`src/rtl/game_pkg.sv`:
```
// rtl/game_pkg.sv - shared direction and move-command FSM encodings
package game_pkg;

    typedef enum logic [1:0] {
        DIR_UP    = 2'b00,
        DIR_DOWN  = 2'b01,
        DIR_LEFT  = 2'b10,
        DIR_RIGHT = 2'b11
    } dir_t;

    typedef enum logic [1:0] {
        WAIT_REL = 2'b00,
        IDLE     = 2'b01,
        PEND     = 2'b10,
        HELD     = 2'b11
    } move_state_t;

    // Level of the button that corresponds to direction d; btn is {u,d,l,r}.
    function automatic logic btn_of(input dir_t d, input logic [3:0] btn);
        logic hi;
        case (d)
            DIR_UP:   hi = btn[3];
            DIR_DOWN: hi = btn[2];
            DIR_LEFT: hi = btn[1];
            default:  hi = btn[0];
        endcase
        return hi;
    endfunction

endpackage

```
`src/rtl/dir_prio_enc.sv`:
```
// rtl/dir_prio_enc.sv - fixed-priority up>down>left>right encoder for button levels
module dir_prio_enc
    import game_pkg::*;
(
    input  logic [3:0] btn,
    output dir_t       dir,
    output logic       any
);

    always_comb begin
        any = |btn;
        dir = DIR_UP;
        if (btn[3])      dir = DIR_UP;
        else if (btn[2]) dir = DIR_DOWN;
        else if (btn[1]) dir = DIR_LEFT;
        else if (btn[0]) dir = DIR_RIGHT;
    end

endmodule

```
`src/rtl/move_cmd_gen.sv`:
```
// rtl/move_cmd_gen.sv - one move command per press on a valid/ready handshake; MOVE_AUTO_REPEAT_EN adds hold-to-repeat
module move_cmd_gen
    import game_pkg::*;
#(
    parameter int HOLD_CYCLES   = 50_000_000,
    parameter int REPEAT_CYCLES = 12_500_000,
    parameter int CNT_W         = $clog2(((HOLD_CYCLES > REPEAT_CYCLES) ? HOLD_CYCLES : REPEAT_CYCLES) + 1)
) (
    input  logic       clk,
    input  logic       rst_n,
    input  logic       u,
    input  logic       d,
    input  logic       l,
    input  logic       r,
    input  logic       move_ready,
    output logic       move_valid,
    output logic [1:0] move_dir
);

    if (HOLD_CYCLES < 1 || REPEAT_CYCLES < 1 || CNT_W < 1) begin : g_bad_cfg
        $error("move_cmd_gen: repeat timing parameters must be positive");
    end

    move_state_t state, state_nxt;
    dir_t        dir_q, dir_nxt;
    dir_t        enc_dir;
    logic        any_btn;
    logic        latched_hi;
    logic        repeat_hit;
    logic [3:0]  btn;

    assign btn = {u, d, l, r};

    dir_prio_enc u_enc (
        .btn (btn),
        .dir (enc_dir),
        .any (any_btn)
    );

    assign latched_hi = btn_of(dir_q, btn);

`ifdef MOVE_AUTO_REPEAT_EN
    logic [CNT_W-1:0] cnt_q;
    logic             first_q;

    // First repeat waits the long hold time, later ones the shorter period.
    assign repeat_hit = first_q ? (cnt_q == CNT_W'(HOLD_CYCLES - 1))
                                : (cnt_q == CNT_W'(REPEAT_CYCLES - 1));

    always_ff @(posedge clk) begin
        if (!rst_n) begin
            cnt_q   <= '0;
            first_q <= 1'b0;
        end else begin
            if (state == HELD && state_nxt == HELD)
                cnt_q <= cnt_q + CNT_W'(1);
            else
                cnt_q <= '0;
            if (state == IDLE && state_nxt == PEND)
                first_q <= 1'b1;
            else if (state == HELD && state_nxt == PEND)
                first_q <= 1'b0;
        end
    end
`else
    assign repeat_hit = 1'b0;
`endif

    always_ff @(posedge clk) begin
        if (!rst_n) begin
            state <= WAIT_REL;
            dir_q <= DIR_UP;
        end else begin
            state <= state_nxt;
            dir_q <= dir_nxt;
        end
    end

    always_comb begin
        state_nxt = state;
        dir_nxt   = dir_q;
        case (state)
            WAIT_REL: if (!any_btn) state_nxt = IDLE;
            IDLE: begin
                if (any_btn) begin
                    state_nxt = PEND;
                    dir_nxt   = enc_dir;
                end
            end
            PEND: if (move_ready) state_nxt = HELD;
            HELD: begin
                // Switching buttons mid-hold must not fire; require a full release.
                if (!any_btn)         state_nxt = IDLE;
                else if (!latched_hi) state_nxt = WAIT_REL;
                else if (repeat_hit)  state_nxt = PEND;
            end
            default: state_nxt = WAIT_REL;
        endcase
    end

    assign move_valid = (state == PEND);
    assign move_dir   = dir_q;

endmodule

```
`config.mk`:
```
export PLATFORM = ihp-sg13g2
export DESIGN_NAME = move_cmd_gen
export DESIGN_NICKNAME = d
export VERILOG_FILES = /design/src/rtl/game_pkg.sv /design/src/rtl/dir_prio_enc.sv /design/src/rtl/move_cmd_gen.sv
export SDC_FILE = /design/constraint.sdc
export NUM_CORES = 1
export LEC_CHECK = 0
export BUFFER_PORTS_ARGS = -buffer_cell sg13g2_buf_4
export CAP_MARGIN = 5
export CELL_PAD_IN_SITES_DETAIL_PLACEMENT = 1
export CELL_PAD_IN_SITES_GLOBAL_PLACEMENT = 2
export CORE_AREA = 18 18 81 84
export CTS_BUF_LIST = sg13g2_buf_4 sg13g2_buf_8
export DETAILED_ROUTE_END_ITERATION = 7
export DIE_AREA = 0 0 99 102
export GPL_ROUTABILITY_DRIVEN = 1
export MAX_ROUTING_LAYER = Metal4
export PLACE_DENSITY = 0.39
export SLEW_MARGIN = 0
export SYNTH_ARGS = -nofsm -noshare
export SYNTH_HDL_FRONTEND = slang
export SYNTH_SLANG_ARGS = --single-unit
```
`constraint.sdc`:
```
create_clock -name clk -period 0.85 [get_ports clk]
set_input_delay 0.17 -clock clk [delete_from_list [all_inputs] [get_ports clk]]
set_output_delay 0.17 -clock clk [all_outputs]
set_load 0.005 [all_outputs]
```
-- After elaboration in Yosys (flattened, before gate mapping)
Index checks and enable logic that the tools add are counted.
- input port bits: 7
- logic and storage cells: 27
- output and inout bits: 3
- register bits: 4
- equality and inequality tests: 9
- muxes and demuxes: 11
- reductions and logical operators: 5
- operators by type and width (cell ; number):
    2-bit 2-to-1 mux ; 9
    2-bit case mux with 4 select lines ; 1
    2-bit == test, second input constant ; 3
    2-bit inequality test, second input constant ; 3
    2-bit by 1-bit == test with 1-bit output, second input constant ; 2
    2-bit zero test ; 2
    4-bit AND reduction ; 1
    4-bit OR reduction ; 1
    3-bit inequality test, second input constant ; 1
    1-bit case mux with 3 select lines ; 1
    2-bit AND reduction ; 1

-- Depth between registers and ports, before layout
Gate-level depths: netlist of the first run.
- depth in word-level cells: 5
- mapped depth: 3

-- Hierarchy
A second synthesis of the first run with hierarchy kept.
- cell total of the unflattened synthesis: 27
- area total of the unflattened synthesis: 460.9 um^2
- modules (own cells, without submodules) (module ; times used ; area an instance (um^2) ; cells an instance ; seq. area each (um^2)):
    move_cmd_gen ; 1 ; 399.2 ; 21 ; 196.0
    dir_prio_enc ; 1 ; 61.7 ; 6 ; 0.0

-- Worst setup path before layout of the first run
OpenSTA, ideal clock, no wires.
- kind: register to register
- from: reg dir_q[0] (netlist: move_dir[0])
- to: reg state[0]
- cell stages (with the launch flop): 4
- data arrival time: 616 ps
- slack: 100 ps
- required time: 717 ps
- clock period less this slack: 750 ps
- cell sequence: dfrbpq_1 -> mux4_1 -> o21ai_1 -> a221oi_1
- cells in the longest elaborated chain, start to end: 4
- elaborated cells on any way between the ends: 6
- classes of those cells: eq/ne: 3; mux: 1; reduce/logical: 2
- RTL lines (item ; line ; text):
    start, declared ; move_cmd_gen.sv:25 ; dir_t dir_q, dir_nxt;
    start signal, assigned ; move_cmd_gen.sv:75 ; dir_q <= dir_nxt;
    2-bit == test, or another cell as far along ; game_pkg.sv:21 ; case (d)
    1-bit case mux with 3 select lines (*) ; game_pkg.sv:21 ;
    3-bit inequality test (no line) (*) ; - ;
    4-bit AND reduction (no line) (*) ; - ;
    end signal, assigned ; move_cmd_gen.sv:74 ; state <= state_nxt;
    end, declared ; move_cmd_gen.sv:24 ; move_state_t state, state_nxt;
Mark *: on every way between the ends. The rest lies on a longest branch, timed or not.
A chain may end at the register's enable or synchronous reset.

-- Worst setup path after layout of the first run
- from: reg state[1]
- to: out move_valid
- cells in the longest elaborated chain, start to end: 1
- RTL lines (item ; line ; text):
    2-bit == test ; move_cmd_gen.sv:101 ; assign move_valid = (state == PEND);
    end, declared ; move_cmd_gen.sv:16 ; output logic move_valid,
No other way between the ends.

==> results.sh, run 1 <==
export IMPL_slew_viol_final=0
export IMPL_wl_per_cell_microns=24.5
export IMPL_fanout_violations=0
export IMPL_placed_area_sq_um=572
export IMPL_hp_start="move_ready"
export IMPL_setup_viol=0
export IMPL_max_slew_margin=0.954
export IMPL_p_sw_frac=0.154
export IMPL_whs_ns=0.195
export IMPL_num_tap_cells=0
export IMPL_core_area_sq_um=4010
export IMPL_cts_tree="done"
export IMPL_rsz0062_at_grt="no"
export IMPL_io_pins=10
export IMPL_clockRootBuffer="buf_4"
export IMPL_status="complete, no violations"
export IMPL_mostFrequentLayoutCells="12 x buf_4, 6 x inv_1, 4 x tiehi"
export IMPL_arrival_ns=0.62
export IMPL_comb_power_share=0.096
export IMPL_end_kind="output port"
export IMPL_synth_area_sq_um=419
export IMPL_insertion_delay_ns=0.16
export IMPL_cp_required_ns=0.68
export IMPL_path_class="flip-flop to output port"
export IMPL_clkPwrFrac=0.365
export IMPL_finClkSkew_ns=0.00233
export IMPL_r2r_start="move_dir[0]"
export IMPL_cts_clk_slew_worst_paths_ns=0.03
export IMPL_antenna_found_initial=0
export IMPL_wl_microns=978
export IMPL_synth_cell_type_count=13
export IMPL_grt_pass1_wl_microns=1660
export IMPL_fin_cells=40
export IMPL_start_util=0.105
export IMPL_crit_fanout=3
export IMPL_postRouteAntennaNets=0
export IMPL_crit_start="state[1]"
export IMPL_grt_total_usage=0.0226
export IMPL_max_freq_mhz=1270
export IMPL_hold_violations=0
export IMPL_grt_pass1_vias=258
export IMPL_dr_first_iter_drc_count=25
export IMPL_grt_max_degree=6
export IMPL_hold_path_class="input port to flip-flop"
export IMPL_ys_warn_count=1
export IMPL_first_pass_iters=2
export IMPL_clockBufferDepth=2
export IMPL_internal_power_w=0.000421
export IMPL_die_h_microns=102
export IMPL_avgSynthCellArea_sq_um=16.8
export IMPL_dieArea_sq_um=10100
export IMPL_peakVddDrop_mv=3.18
export IMPL_via_count=217
export IMPL_vias_per_cell=5.43
export IMPL_cts_sinks=4
export IMPL_drive_gt1_frac=0.350
export IMPL_finalInstanceArea_sq_um=617
export IMPL_pwr_share_seq=0.539
export IMPL_finalNetCount=49
export IMPL_powerDensity_nw_per_um2=807
export IMPL_startpoint_type="flip-flop"
export IMPL_antennaDiodeCount=0
export IMPL_ys_ff_latch=4
export IMPL_area_growth_synth_to_final_pct=47.2
export IMPL_period_share=0.928
export IMPL_place_inst=37
export IMPL_fin_tns_setup_ns=0
export IMPL_io_buffers=9
export IMPL_syn_inst=25
export IMPL_final_common_cell="buf_4"
export IMPL_p_leak_nw=211
export IMPL_gr_total_overflow=0
export IMPL_cts_max_level=1
export IMPL_seq_area_frac_synth=0.468
export IMPL_netSwitchingPower_w=0.0000769
export IMPL_gp_congestion=0.631
export IMPL_die_width_microns=99
export IMPL_row_count=17
export IMPL_min_period_ns=0.789
export IMPL_drv_cap=0
export IMPL_cts_made_buffers=3
export IMPL_worstMarginPinSlew_ns=0.115
export IMPL_post_route_drc_count=0
flip-flops by register name (all words and copies together), names as in the netlist:
register and count:
move_dir 2, state 2
cell usage after synthesis (all sizes together):
cell type	number	area, sq um
mux4	1	38.1
o21ai	3	27.2
dfrbpq	4	196
inv	6	32.7
nor2b	2	21.8
or4	1	14.5
nand2	1	7.26
a21oi	1	9.07
or2	1	9.07
a221oi	3	43.5
tiehi	1	7.26
a21o	1	12.7
kinds of logic after synthesis:
| group | Yosys count | synth area share |
|---|---|---|
| AOI/OAI and AO/OA | 8 | 0.221 |
| buffers and inverters | 6 | 0.0779 |
| and+or+nand+nor | 5 | 0.126 |
| DFF | 4 | 0.468 |
| muxes | 1 | 0.0909 |
| other | 1 | 0.0173 |
worst paths after layout:
check,end,slack (ns),cells past startpoint
max reg2reg,state[0],0.08,3
min reg2reg,move_dir[0],0.32,2
min,state[0],0.19,3
max,move_valid,0.06,2
power groups by stage:
| stage | Combinational [W] | Clock (W) | Sequential [W] |
|---|---|---|---|
| 5_1_grt | 0.0000531 | 0.000203 | 0.000269 |
| 3_3_place_gp | 0.0000477 | 0 | 0.000270 |
| 4_1_cts | 0.0000476 | 0.000187 | 0.000268 |
| 6_report | 0.0000478 | 0.000182 | 0.000268 |
| 2_1_floorplan | 0.0000189 | 0 | 0.000269 |
| 3_5_place_dp | 0.0000474 | 0 | 0.000270 |
final cells by class:
class / count / area [sq um]
inverter: 6 / 32.7
fill: 311 / 3390
clock buffer: 3 / 43.5
timing repair buffer: 9 / 131
multi-input combinational: 14 / 183
tie: 4 / 29.0
sequential: 4 / 198
critical path, cell delays in order, from the launching register on:
cell,delay (ns)
dfrbpq_1,0.20
nor2b_1,0.14
buf_4,0.12
what timing repair did:
action / CTS / global route
gates resized for setup: 0 / 1
endpoints found under the setup margin: 0 / 2
hold buffers: 0 / 0
setup buffers: 0 / 0
metrics by stage:
stage               total power, W   util  setup slack, ns
detailed placement        0.000317  0.143           0.0636
global route              0.000525  0.154          0.00879
global placement          0.000318  0.143           0.0768
finish                    0.000498  0.154           0.0608
floorplan                 0.000288      -            0.100
CTS                       0.000503  0.153           0.0536
metal layers:
layer	wire [microns]	global-route usage	up-vias	part of all wire
Metal4	2	0	0	0.0020
Metal2	394	0.0320	97	0.40
Metal1	-	-	118	-
Metal5	0	-	-	0
Metal3	581	0.0331	2	0.59
Power figures use the tool's default switching activity.
==> run 2, diff against run 1 <==
- CELL_PAD_IN_SITES_GLOBAL_PLACEMENT: 2 -> 1
- PLACE_DENSITY: 0.39 -> 0.35
==> run 2 against run 1 <==
  * Final cell count unchanged
  * Largest cell class unchanged
  * Clock power fell by 4%
  * Highest routed layer is now Metal3
  * Sequential power about the same
  * Via count down 6.5%
  * Critical endpoint is now state[0]
==> results.sh, run 2 (synthesis gave the netlist of run 1 again) <==
export IMPL_num_tap_cells=0
export IMPL_p_leak_nw=210
export IMPL_die_h_microns=102
export IMPL_fill_cells=318
export IMPL_min_delay_path_depth=3
export IMPL_postRouteAntennaNets=0
export IMPL_fanout_violations=0
export IMPL_arrival_ns=0.80
export IMPL_io_pins=10
export IMPL_final_common_cell="buf_4"
export IMPL_hold_path_class="input port to flip-flop"
export IMPL_cts_tree="done"
export IMPL_area_growth_synth_to_final_pct=48.1
export IMPL_hold_violations=0
export IMPL_wl_per_cell_microns=22.7
export IMPL_antenna_found_initial=0
export IMPL_first_pass_iters=2
export IMPL_cts_clk_slew_worst_paths_ns=0.03
export IMPL_r2r_cells=3
export IMPL_drive_gt1_frac=0.375
export IMPL_io_buffers=9
export IMPL_finalNetCount=49
export IMPL_fin_tns_setup_ns=0
export IMPL_grt_max_degree=6
export IMPL_die_width_microns=99
export IMPL_antennaDiodeCount=0
export IMPL_setup_viol=0
export IMPL_slowest_stage="mux4_1"
export IMPL_post_route_drc_count=0
export IMPL_clkPwrFrac=0.355
export IMPL_row_count=17
export IMPL_rrSetupSlack_ns=0.08
export IMPL_worstHoldEndpoint="state[0]"
export IMPL_r2r_start="move_dir[0]"
export IMPL_startpoint_type="flip-flop"
export IMPL_max_stage_delay_ns=0.23
export IMPL_internal_power_w=0.000421
export IMPL_slew_viol_final=0
export IMPL_powerDensity_nw_per_um2=790
export IMPL_worstPathCellList="mux4_1 > o21ai_1 > a221oi_1"
export IMPL_min_period_ns=0.774
export IMPL_max_slew_margin=0.954
export IMPL_rr_endpoint="state[0]"
export IMPL_vias_per_cell=5.08
export IMPL_grt_pass1_vias=228
export IMPL_dieArea_sq_um=10100
export IMPL_insertion_delay_ns=0.15
export IMPL_cts_max_level=1
export IMPL_cts_made_buffers=3
export IMPL_crit_fanout=3
export IMPL_comb_power_share=0.097
export IMPL_pwr_share_seq=0.548
export IMPL_status="complete, no violations"
export IMPL_dr_first_iter_drc_count=9
export IMPL_rsz0062_at_grt="no"
export IMPL_path_class="flip-flop to flip-flop"
export IMPL_hp_start="move_ready"
export IMPL_cts_sinks=4
export IMPL_place_ws_ns=0.0543
export IMPL_gr_total_overflow=0
export IMPL_grt_pass1_wl_microns=1450
export IMPL_via_count=203
export IMPL_end_kind="flip-flop"
export IMPL_cp_required_ns=0.87
export IMPL_max_freq_mhz=1290
export IMPL_finClkSkew_ns=0.000162
export IMPL_netSwitchingPower_w=0.0000688
export IMPL_gp_congestion=0.566
export IMPL_p_sw_frac=0.140
export IMPL_start_util=0.105
export IMPL_core_area_sq_um=4010
export IMPL_grt_total_usage=0.0217
export IMPL_worstMarginPinSlew_ns=0.115
export IMPL_peakVddDrop_mv=2.67
export IMPL_wl_microns=907
export IMPL_drv_cap=0
export IMPL_period_share=0.910
export IMPL_clockRootBuffer="buf_4"
export IMPL_worst_slack_ns=0.0765
export IMPL_mostFrequentLayoutCells="12 x buf_4, 6 x inv_1, 4 x tiehi"
export IMPL_clockBufferDepth=2
run 2: cell count changes in the layout (fill, tap and decap cells not counted):
cell	previous run	this run
nor2b_1	1	0
nor2b_2	1	2
run 2: repair_timing:
item / CTS / global route
setup buffers: 0 / 0
hold buffers: 0 / 0
endpoints found under the setup margin: 0 / 2
gates resized for setup: 0 / 2
run 2: routing by layer:
layer	vias up	GRT usage	wire length (microns)
Metal4	0	0	0
Metal3	0	0.0279	385
Metal1	120	-	-
Metal5	-	-	0
Metal2	83	0.0357	521
run 2: worst max-delay path by stage:
stage | from | depth (start not counted) | endpoint | slack (ns)
finish | move_dir[0] | 3 | state[0] | 0.08
global route | move_dir[0] | 3 | state[0] | 0.02
CTS | state[1] | 2 | move_valid | 0.04
detailed placement | move_dir[0] | 3 | state[0] | 0.05
global placement | move_dir[0] | 3 | state[0] | 0.06
floorplan | move_dir[0] | 3 | state[0] | 0.10
run 2: metrics by stage:
stage                     power, W  std cells  area (sq um)   util  hold slack, ns
after floorplan           0.000288         28           441      -           0.281
after global placement    0.000319         37           572  0.143           0.329
after detailed placement  0.000318         37           572  0.143           0.332
after CTS                 0.000497         40           615  0.153           0.202
after global routing      0.000520         40           621  0.155           0.211
final                     0.000490         40           621  0.155           0.200
run 2: final cells by class:
cell class                 count  area, sq um  area share
tie                            4         29.0      0.0468
clock buffer                   3         43.5      0.0702
sequential                     4          198       0.319
timing repair buffer           9          131       0.211
inverter                       6         32.7      0.0526
multi-input combinational     14          187       0.301
run 2: power groups by stage:
| stage | combinational, W | sequential (W) | clock (W) |
|---|---|---|---|
| global placement | 0.0000491 | 0.000270 | 0 |
| CTS | 0.0000479 | 0.000268 | 0.000181 |
| floorplan | 0.0000189 | 0.000269 | 0 |
| global route | 0.0000532 | 0.000269 | 0.000197 |
| finish | 0.0000476 | 0.000268 | 0.000174 |
| detailed placement | 0.0000478 | 0.000270 | 0 |
run 2: critical path, delay by kind of cell (launching register included):
kind | cells | cell delay (ns)
AO/OA/AOI/OAI | 2 | 0.22
flip-flops | 1 | 0.20
multiplexers | 1 | 0.23
==> run 3, diff against run 2 <==
- PLACE_DENSITY: 0.35 -> 0.36
- SYNTH_HIERARCHICAL: default -> 1
==> run 3 against run 2 <==
  * Final cell count increased by 28%
  * Clock-buffer cell count stayed put
  * Worst setup slack worse by 0.0077 ns
  * Cell area increased by 17%
  * Hold slack worse by 0.027 ns
  * Core utilization increased by 2.6 points
  * Via count increased by 16%
  * Sequential power down 1%
==> results.sh, run 3 <==
export IMPL_cp_depth=2
export IMPL_powerDensity_nw_per_um2=688
export IMPL_endpoint="move_valid"
export IMPL_hp_start="rst_n"
export IMPL_area_growth_synth_to_final_pct=57.5
export IMPL_insertion_delay_ns=0.15
export IMPL_cts_sinks=4
export IMPL_multi_input_area_sq_um=240
export IMPL_synth_cell_type_count=16
export IMPL_synth_area_sq_um=461
export IMPL_fanout_violations=0
export IMPL_ys_warn_count=4
export IMPL_whs_ns=0.172
export IMPL_place_inst=49
export IMPL_rr_endpoint="state[0]"
export IMPL_synth_commonest_cells="4 x dfrbpq_1, 4 x inv_1, 3 x mux2_1"
export IMPL_status="complete, no violations"
export IMPL_crit_start="state[1]"
export IMPL_postRouteAntennaNets=0
export IMPL_cts_made_buffers=3
export IMPL_io_pins=10
export IMPL_postCtsSetupRepairBufs=0
export IMPL_core_area_sq_um=4010
export IMPL_cts_tree="done"
export IMPL_mostFrequentLayoutCells="12 x buf_4, 9 x buf_1, 4 x inv_1, 4 x dfrbpq_1, 4 x tiehi"
export IMPL_regArea_sq_um=196
export IMPL_vias_per_cell=4.63
export IMPL_max_freq_mhz=1280
export IMPL_gp_congestion=0.614
export IMPL_clockRootBuffer="buf_4"
export IMPL_synth_largest_area_cell="dfrbpq_1"
export IMPL_end_kind="output port"
export IMPL_period_share=0.919
export IMPL_finalNetCount=60
export IMPL_fin_cells=51
export IMPL_syn_inst=27
export IMPL_cts_max_level=1
export IMPL_antenna_found_initial=0
export IMPL_rsz0062_at_grt="no"
export IMPL_slew_viol_final=0
export IMPL_avgSynthCellArea_sq_um=17.1
export IMPL_finClkSkew_ns=0.000141
export IMPL_rrSetupSlack_ns=0.09
export IMPL_num_tap_cells=0
export IMPL_cts_clk_slew_worst_paths_ns=0.03
export IMPL_row_count=17
export IMPL_dpl_hpwl_microns=967
export IMPL_r2r_start="move_dir[0]"
export IMPL_io_buffers=9
export IMPL_cp_required_ns=0.68
export IMPL_startpoint_type="flip-flop"
export IMPL_critPathTopFamily="flip-flops"
export IMPL_arrival_ns=0.61
export IMPL_fill_cells=313
export IMPL_die_width_microns=99
export IMPL_path_buf_inv=1
export IMPL_wl_metal2_microns=470
export IMPL_drive_gt1_frac=0.294
export IMPL_grt_max_degree=6
export IMPL_slowest_stage="dfrbpq_1"
export IMPL_max_stage_delay_ns=0.22
export IMPL_antennaDiodeCount=0
export IMPL_start_util=0.115
export IMPL_dr_first_iter_drc_count=17
export IMPL_gr_total_overflow=0
export IMPL_wl_per_cell_microns=20.4
export IMPL_synth_ff_type="dfrbpq_1"
export IMPL_drv_cap=0
export IMPL_min_period_ns=0.781
export IMPL_crit_fanout=5
export IMPL_dieArea_sq_um=10100
export IMPL_wl_metal3_microns=571
export IMPL_grt_pass1_wl_microns=1710
export IMPL_wl_microns=1040
export IMPL_die_h_microns=102
export IMPL_yosys_top_cells_area="dfrbpq_1 43%, mux2_1 12%, mux4_1 8.3%"
export IMPL_path_class="flip-flop to output port"
export IMPL_seq_area_frac_synth=0.425
export IMPL_via_count=236
export IMPL_grt_total_usage=0.0240
export IMPL_grt_pass1_vias=301
export IMPL_r2r_cells=3
export IMPL_max_slew_margin=0.942
export IMPL_p_leak_nw=203
export IMPL_first_pass_iters=2
export IMPL_worstMarginPinSlew_ns=0.145
export IMPL_worstPathCellList="nor2b_2 > buf_4"
export IMPL_clockBufferDepth=2
export IMPL_setup_viol=0
export IMPL_post_route_drc_count=0
export IMPL_dr_wl_metal4_microns=0
export IMPL_synth_top_cell_area_share=0.425
export IMPL_hold_path_class="input port to flip-flop"
export IMPL_hold_violations=0
export IMPL_peakVddDrop_mv=4.18
export IMPL_final_common_cell="buf_4"
export IMPL_ys_ff_latch=4
-- run 3: cell count changes after synthesis, sizes merged, moves of 2 or more --
| cell | before | now |
|---|---|---|
| mux2 | 0 | 3 |
| nand3b | 0 | 2 |
| a221oi | 3 | 1 |
| and2 | 0 | 2 |
| inv | 6 | 4 |
| nor2 | 0 | 2 |
-- run 3: power breakdown --
part | internal [W] | switching, W
combinational | 0.0000353 | 0.0000222
sequential | 0.000262 | 0.00000262
clock | 0.000128 | 0.0000497
total | 0.000425 | 0.0000745
-- run 3: cell families (layout without fill, tap and decap cells) --
logic type / Yosys count / after routing / synth area share
compound gates: 4 / 4 / 0.102
buf+inv: 4 / 25 / 0.0472
flops: 4 / 4 / 0.425
mux: 4 / 4 / 0.201
other cells: 1 / 4 / 0.0157
simple gates: 10 / 10 / 0.209
-- run 3: routing by layer --
layer / global-route usage / share of wire / vias up
Metal1: - / - / 142
Metal2: 0.0306 / 0.45 / 94
Metal3: 0.0379 / 0.55 / 0
Metal4: 0 / 0 / 0
Metal5: - / 0 / -
-- run 3: how the worst min path moves through the flow --
stage,to,cells past startpoint
detailed placement,move_dir[0],2
global placement,move_dir[1],2
floorplan,move_dir[0],1
CTS,move_dir[0],2
global route,move_dir[0],2
finish,move_dir[0],2
-- run 3: what timing repair did --
item	in CTS	in global routing
resized for setup	1	0
hold buffers	0	0
endpoints found under the hold margin	0	0
endpoints found under the setup margin	1	0
-- run 3: stage by stage --
| stage | util | power (W) | worst slack, ns | cell area (sq um) | TNS (ns) |
|---|---|---|---|---|---|
| finish | 0.181 | 0.000499 | 0.0688 | 726 | 0 |
| global route | 0.181 | 0.000528 | 0.0128 | 726 | 0 |
| CTS | 0.181 | 0.000506 | 0.0530 | 726 | 0 |
| detailed placement | 0.171 | 0.000325 | -0.0375 | 686 | -0.0743 |
| global placement | 0.171 | 0.000326 | -0.0184 | 686 | -0.0397 |
| floorplan | - | 0.000289 | 0.0739 | 483 | 0 |
-- run 3: layout make-up --
class                           count  share of cell area
Inverter                            4              0.0300
Clock buffer                        3              0.0600
Multi-Input combinational cell     18               0.330
Timing Repair Buffer               18               0.270
Tie cell                            4              0.0400
Sequential cell                     4               0.270
